[config.mk]
export PLATFORM = ihp-sg13g2
export DESIGN_NAME = mul_div_unit
export DESIGN_NICKNAME = d
export VERILOG_FILES = /design/src/rtl/mul_div_unit_pkg.sv /design/src/rtl/mul_div_unit_div_core.sv /design/src/rtl/mul_div_unit.sv
export SDC_FILE = /design/constraint.sdc
export NUM_CORES = 2
export LEC_CHECK = 0
export ABC_AREA = 1
export BUFFER_PORTS_ARGS = -buffer_cell sg13g2_buf_4
export CELL_PAD_IN_SITES_DETAIL_PLACEMENT = 1
export CELL_PAD_IN_SITES_GLOBAL_PLACEMENT = 2
export CORE_MARGIN = 22
export CORE_UTILIZATION = 43
export CTS_CLUSTER_DIAMETER = 200
export DETAILED_ROUTE_END_ITERATION = 16
export PLACE_DENSITY = 0.95
export SYNTH_ARGS = -nofsm -noshare
export SYNTH_HDL_FRONTEND = slang
export SYNTH_SLANG_ARGS = --single-unit
[constraint.sdc]
create_clock -name clk -period 10.2 [get_ports clk]
set_input_delay 1.02 -clock clk [delete_from_list [all_inputs] [get_ports clk]]
set_output_delay 1.02 -clock clk [all_outputs]
set_load 0.05 [all_outputs]
[src/rtl/mul_div_unit_pkg.sv]
// Shared definitions for the multiply/divide unit: op codes, FSM state
// encodings, divider iteration count and a small sign helper.
package mdu_defs;

  localparam int DIV_ITERS = 32;

  // Op codes driven by the execute stage on mdu_op.
  localparam logic [2:0] OP_NONE  = 3'd0;
  localparam logic [2:0] OP_MULT  = 3'd1;
  localparam logic [2:0] OP_MULTU = 3'd2;
  localparam logic [2:0] OP_DIV   = 3'd3;
  localparam logic [2:0] OP_DIVU  = 3'd4;
  localparam logic [2:0] OP_MTHI  = 3'd5;
  localparam logic [2:0] OP_MTLO  = 3'd6;

  // Divide sequencer states.
  localparam logic [1:0] ST_IDLE = 2'd0;
  localparam logic [1:0] ST_RUN  = 2'd1;
  localparam logic [1:0] ST_FIX  = 2'd2;

  // Two's-complement negate when en is set, pass-through otherwise.
  function automatic logic [31:0] neg_if(input logic [31:0] v, input logic en);
    return en ? (~v + 32'd1) : v;
  endfunction

endpackage

[src/rtl/mul_div_unit_div_core.sv]
// Unsigned iterative restoring divider: one quotient bit per step.
// The dividend is shifted out of the quotient register MSB-first while
// quotient bits are shifted in at the bottom.
module div_core (
  input  logic        clk,
  input  logic        resetn,
  input  logic        load,
  input  logic [31:0] dividend,
  input  logic [31:0] divisor,
  input  logic        step,
  output logic [31:0] quotient,
  output logic [31:0] remainder
);

  logic [31:0] quo_q;
  logic [31:0] rem_q;
  logic [31:0] dvs_q;

  logic [32:0] partial;
  logic [32:0] diff;
  logic        fits;
  logic [31:0] rem_nxt;
  logic [31:0] quo_nxt;

  // One restoring step: bring down the next dividend bit and subtract if it fits.
  // NOTE: every signal written in always_comb is assigned on every path, so no latch is inferred.
  always_comb begin
    partial = {rem_q, quo_q[31]};
    diff    = partial - {1'b0, dvs_q};
    fits    = (partial >= {1'b0, dvs_q});
    rem_nxt = fits ? diff[31:0] : partial[31:0];
    quo_nxt = {quo_q[30:0], fits};
  end

  // Operand load on divide start, otherwise advance one step when enabled.
  // NOTE: the datapath registers are reset too, so the divider never exposes X after reset.
  always_ff @(posedge clk or negedge resetn) begin
    if (!resetn) begin
      quo_q <= '0;
      rem_q <= '0;
      dvs_q <= '0;
    end else if (load) begin
      quo_q <= dividend;
      rem_q <= '0;
      dvs_q <= divisor;
    end else if (step) begin
      quo_q <= quo_nxt;
      rem_q <= rem_nxt;
    end
  end

  assign quotient  = quo_q;
  assign remainder = rem_q;

endmodule

[src/rtl/mul_div_unit.sv]
// MIPS multiply/divide unit owning HI/LO. Multiplies and MTHI/MTLO finish
// at the accepting edge; divides run a 32-step unsigned divider followed by
// one sign-fix cycle, holding mdu_busy high so the pipeline stalls.
module mul_div_unit
  import mdu_defs::*;
#(
  parameter int DIV_ITERS = mdu_defs::DIV_ITERS
) (
  input  logic        clk,
  input  logic        resetn,
  input  logic        mdu_start,
  input  logic [2:0]  mdu_op,
  input  logic [31:0] mdu_src_a,
  input  logic [31:0] mdu_src_b,
  input  logic        mdu_cancel,
  output logic        mdu_busy,
  output logic        mdu_done,
  output logic [31:0] hi,
  output logic [31:0] lo
);

  localparam logic [5:0] LAST_STEP = 6'(DIV_ITERS - 1);

  logic [1:0]  state_q;
  logic [5:0]  cnt_q;
  logic        q_neg_q;
  logic        r_neg_q;
  logic        div0_q;
  logic [31:0] hi_q;
  logic [31:0] lo_q;

  logic        is_idle;
  logic        accept;
  logic        op_div;
  logic        op_divu;
  logic        div_load;
  logic        div_step;
  logic [31:0] mag_a;
  logic [31:0] mag_b;
  logic [31:0] quotient;
  logic [31:0] remainder;
  logic [31:0] lo_fix;
  logic [31:0] hi_fix;
  logic [63:0] mul_a;
  logic [63:0] mul_b;
  logic [63:0] product;

  assign is_idle  = (state_q == ST_IDLE);
  assign accept   = mdu_start & ~mdu_cancel & is_idle;
  assign op_div   = (mdu_op == OP_DIV);
  assign op_divu  = (mdu_op == OP_DIVU);
  assign div_load = accept & (op_div | op_divu);
  assign div_step = (state_q == ST_RUN) & ~mdu_cancel;

  // Signed divide works on magnitudes; signs are restored in FIX.
  assign mag_a = neg_if(mdu_src_a, op_div & mdu_src_a[31]);
  assign mag_b = neg_if(mdu_src_b, op_div & mdu_src_b[31]);

  // One 64-bit multiplier serves both MULT and MULTU; only the extension differs.
  assign mul_a   = {{32{(mdu_op == OP_MULT) & mdu_src_a[31]}}, mdu_src_a};
  assign mul_b   = {{32{(mdu_op == OP_MULT) & mdu_src_b[31]}}, mdu_src_b};
  assign product = mul_a * mul_b;

  div_core u_div_core (
    .clk       (clk),
    .resetn    (resetn),
    .load      (div_load),
    .dividend  (mag_a),
    .divisor   (mag_b),
    .step      (div_step),
    .quotient  (quotient),
    .remainder (remainder)
  );

  // Sign fix-up of the divider result. With a zero divisor the core leaves
  // |a| in the remainder, so restoring the dividend sign yields src_a exactly.
  always_comb begin
    lo_fix = neg_if(quotient, q_neg_q);
    hi_fix = neg_if(remainder, r_neg_q);
    if (div0_q) begin
      lo_fix = 32'hFFFF_FFFF;
    end
  end

  // Divide sequencer plus architectural HI/LO updates.
  // NOTE: state registers use non-blocking assignments so every flop samples pre-edge values.
  always_ff @(posedge clk or negedge resetn) begin
    if (!resetn) begin
      state_q <= ST_IDLE;
      cnt_q   <= '0;
      q_neg_q <= 1'b0;
      r_neg_q <= 1'b0;
      div0_q  <= 1'b0;
      hi_q    <= '0;
      lo_q    <= '0;
    end else begin
      case (state_q)
        ST_IDLE: begin
          if (accept) begin
            case (mdu_op)
              OP_MULT, OP_MULTU: begin
                hi_q <= product[63:32];
                lo_q <= product[31:0];
              end
              OP_MTHI: hi_q <= mdu_src_a;
              OP_MTLO: lo_q <= mdu_src_a;
              OP_DIV, OP_DIVU: begin
                q_neg_q <= op_div & (mdu_src_a[31] ^ mdu_src_b[31]);
                r_neg_q <= op_div & mdu_src_a[31];
                div0_q  <= (mdu_src_b == 32'd0);
                cnt_q   <= '0;
                state_q <= ST_RUN;
              end
              default: ;
            endcase
          end
        end
        ST_RUN: begin
          if (mdu_cancel) begin
            state_q <= ST_IDLE;
          end else begin
            cnt_q <= cnt_q + 6'd1;
            if (cnt_q == LAST_STEP) begin
              state_q <= ST_FIX;
            end
          end
        end
        ST_FIX: begin
          if (!mdu_cancel) begin
            hi_q <= hi_fix;
            lo_q <= lo_fix;
          end
          state_q <= ST_IDLE;
        end
        default: state_q <= ST_IDLE;
      endcase
    end
  end

  assign mdu_busy = ~is_idle;
  assign mdu_done = (state_q == ST_FIX) & ~mdu_cancel;
  assign hi       = hi_q;
  assign lo       = lo_q;

endmodule

==> key figures <==
Run status
  – Outcome: finished with violations
  – Failing checks: fanout limit

Clock network
  – CTS tree: done
  – H-Tree Depth: 5
  – CTS root buffer: buf_16
  – Setup bufs post-CTS: 0
  – Clk sinks: 171
  – CTS resizes: 0
  – Hold buffers post-CTS: 0
  – Clock-pin transition on the worst setup and hold timing paths: 0.02 ns
  – Clk Latency, worst-skew pair: 0.30 ns
  – Clock buffer depth: 3
  – CTS Buf Count: 49

Timing
  – Worst hold margin: 0.294 ns
  – Setup Skew: 0.0132 ns
  – Pins over their fanout limit: 1
  – Final period utilization: 0.646
  – Setup TNS: 0 ns
  – Worst-Margin Slew: 0.734 ns
  – Hold Fails Final Rpt: 0
  – Slew Viols, Final: 0
  – RSZ-0062 raised after global routing: false
  – Crit path time final: 6.59 ns
  – Max Freq: 0.152 GHz
  – Max-slew headroom: 0.707
  – Final setup vio count: 0

Critical path
  – Worst setup SP type: input pin
  – Crit path kind: in -> reg
  – WP data arrival: 6.76 ns
  – Slowest cell on crit path: buf_1
  – CP max FO: 8
  – CP required: 10.37 ns
  – CP peak stage delay: 0.32 ns
  – CP Capture Type: flop
  – Levels on crit path: 42
  – Reg2Reg Setup Slack: 4.67 ns
  – Buffers & Inverters on Critical Path: 10
  – Most used cell along the critical path: xor2_1
  – Cell family with most CP delay: XOR/XNOR gates
  – Worst reg-to-reg path cell count: 46

GRT
  – Pin count of the biggest net entering global routing: 17
  – Initial antenna violation count: 3
  – Global-route wire length before repair: 440 mm
  – Vias in the first global route: 60751
  – Overall Global Routing Usage: 0.131
  – Gr ovfl total: 0

Cells and area
  – Diode count: 0
  – Final nets: 9934
  – Share of cells above drive strength 1: 0.0425
  – Post-route cell area: 0.103 mm²
  – Layout area overhead: 1.12%

Placed design
  – Final HPWL DP: 258 mm
  – Placed Area: 0.101 mm²
  – GPL Wtd Cong: 0.495
  – Port Buffers: 136

Floorplan
  – Core ar.: 0.235 mm²
  – Tap cells: 0
  – Initial Utilization: 0.433
  – Die Ht: 531 µm
  – Die area: 0.282 mm²
  – I/O pins: 137
  – # rows: 128
  – Die Wd: 531 µm

Hold path
  – Hold Path Depth: 2
  – Worst hold path class: reg -> reg

Routing
  – DRC viols: 0
  – Final wirelength: 295 mm
  – Wire per inst: 29.8 µm
  – Vias: 60440
  – Initial DRC Count: 3191
  – First-pass DRT Iterations: 5
  – Via density: 6.12
  – ANT nets after route: 0

Logic synthesis
  – Syn_nets: 9799
  – Post-synthesis mux area share: 0
  – Synth Warn #: 1
  – XOR/XNOR share of the synthesized area: 0.309
  – Avg Cell Area, Syn: 10.5 µm²
  – Post-Syn Area: 0.102 mm²
  – Cell with the most instances after synthesis: nand2_1
  – Top-area cell type share of the netlist area: 0.174
  – Largest family of logic cells by synthesized area: simple AND/OR/NAND/NOR gates
  – Synth top area cells: xor2_1 17%, xnor2_1 14%, nand2_1 13%, dfrbpq_1 8.2%, a21oi_1 7.7%
  – Sequential fraction of the synthesis area: 0.0821
  – Compound-cell area share of the yosys netlist: 0.170
  – Cell variety after synth: 35
  – Ys flop type: dfrbpq_1
  – Number of synthesized register bits: 171
  – Synth cell count leaders: 1823 x nand2_1, 1221 x xor2_1, 1008 x inv_1, 949 x xnor2_1, 869 x nor2_1
  – Simple-Gate Fraction of Synth Area: 0.319
  – Synth area leader: xor2_1
  – Syn Inst Count: 9728

Run
  – Maxcap violations: 0
## cells in the final DEF (no fill, tap or decap), drive strengths merged
master / synthesis / final
a21o: 266 / 266
a21oi: 872 / 872
a221oi: 5 / 5
a22oi: 146 / 146
and2: 288 / 288
and3: 1 / 1
buf: 523 / 656
dfrbpq: 171 / 171
inv: 1034 / 1045
nand2: 1988 / 1988
nand2b: 321 / 321
nand3: 261 / 261
nand3b: 37 / 37
nand4: 22 / 22
nor2: 892 / 892
nor2b: 191 / 191
nor3: 36 / 36
nor4: 2 / 2
o21ai: 479 / 479
or2: 23 / 23
xnor2: 949 / 949
xor2: 1221 / 1221
## registers in the layout, summed over array words and instances, names as in the netlist
| signal | cells |
|---|---|
| lo | 32 |
| u_div_core.remainder | 32 |
| u_div_core.quotient | 32 |
| hi | 32 |
| u_div_core.dvs_q | 32 |
| q_neg_q | 1 |
| r_neg_q | 1 |
| div0_q | 1 |
| state_q | 2 |
| cnt_q | 6 |
## logic make-up (layout without fill, tap and decap cells)
| logic type | after synthesis | count (layout) |
|---|---|---|
| and+or+nand+nor | 4062 | 4062 |
| xor gates and xnor gates | 2170 | 2170 |
| AOI/OAI and AO/OA | 1768 | 1768 |
| buffers and inverters | 1557 | 1701 |
| DFF | 171 | 171 |
## stage by stage
stage	utilization	setup WS [ns]	cells
floorplan	-	4.84	9728
global placement	0.428	3.52	9812
detailed placement	0.428	3.37	9812
CTS	0.438	3.68	9872
global route	0.438	3.06	9872
finish	0.438	3.61	9872
## metal layers
metal / up-vias / wire (µm) / share of wire / global-route usage
Metal1: 30569 / - / - / -
Metal2: 28171 / 146000 / 0.50 / 0.308
Metal3: 1662 / 133000 / 0.45 / 0.219
Metal4: 38 / 14900 / 0.051 / 0.00808
Metal5: - / 359 / 0.0012 / 0
## path summary, 6_finish.rpt
kind,endpoint,start
max,hi[31],mdu_src_b[17]
min,cnt_q[3],cnt_q[3]
max in group asynchronous,hi[3],resetn
min reg2reg,cnt_q[3],cnt_q[3]
min in group asynchronous,cnt_q[4],resetn
max reg2reg,u_div_core.remainder[18],u_div_core.remainder[0]
## layout make-up
type                    instances  area (µm²)
clock inverters                11        59.9
repair buffers                607        5390
multi-input cells            8000       81400
flip-flops and latches        171        8380
inverters                    1034        5720
fillers                     19080      132000
clock buffers                  49        2220
## worst min-delay path: cells and delay by family (launching register included)
family | cells | cell delay, ns
DFF | 1 | 0.18
AOI/OAI and AO/OA | 1 | 0.05
and+or+nand+nor | 1 | 0.03
Power is not shown: default switching activity piles up to over one toggle a cycle in this logic, so the estimate is an artifact.
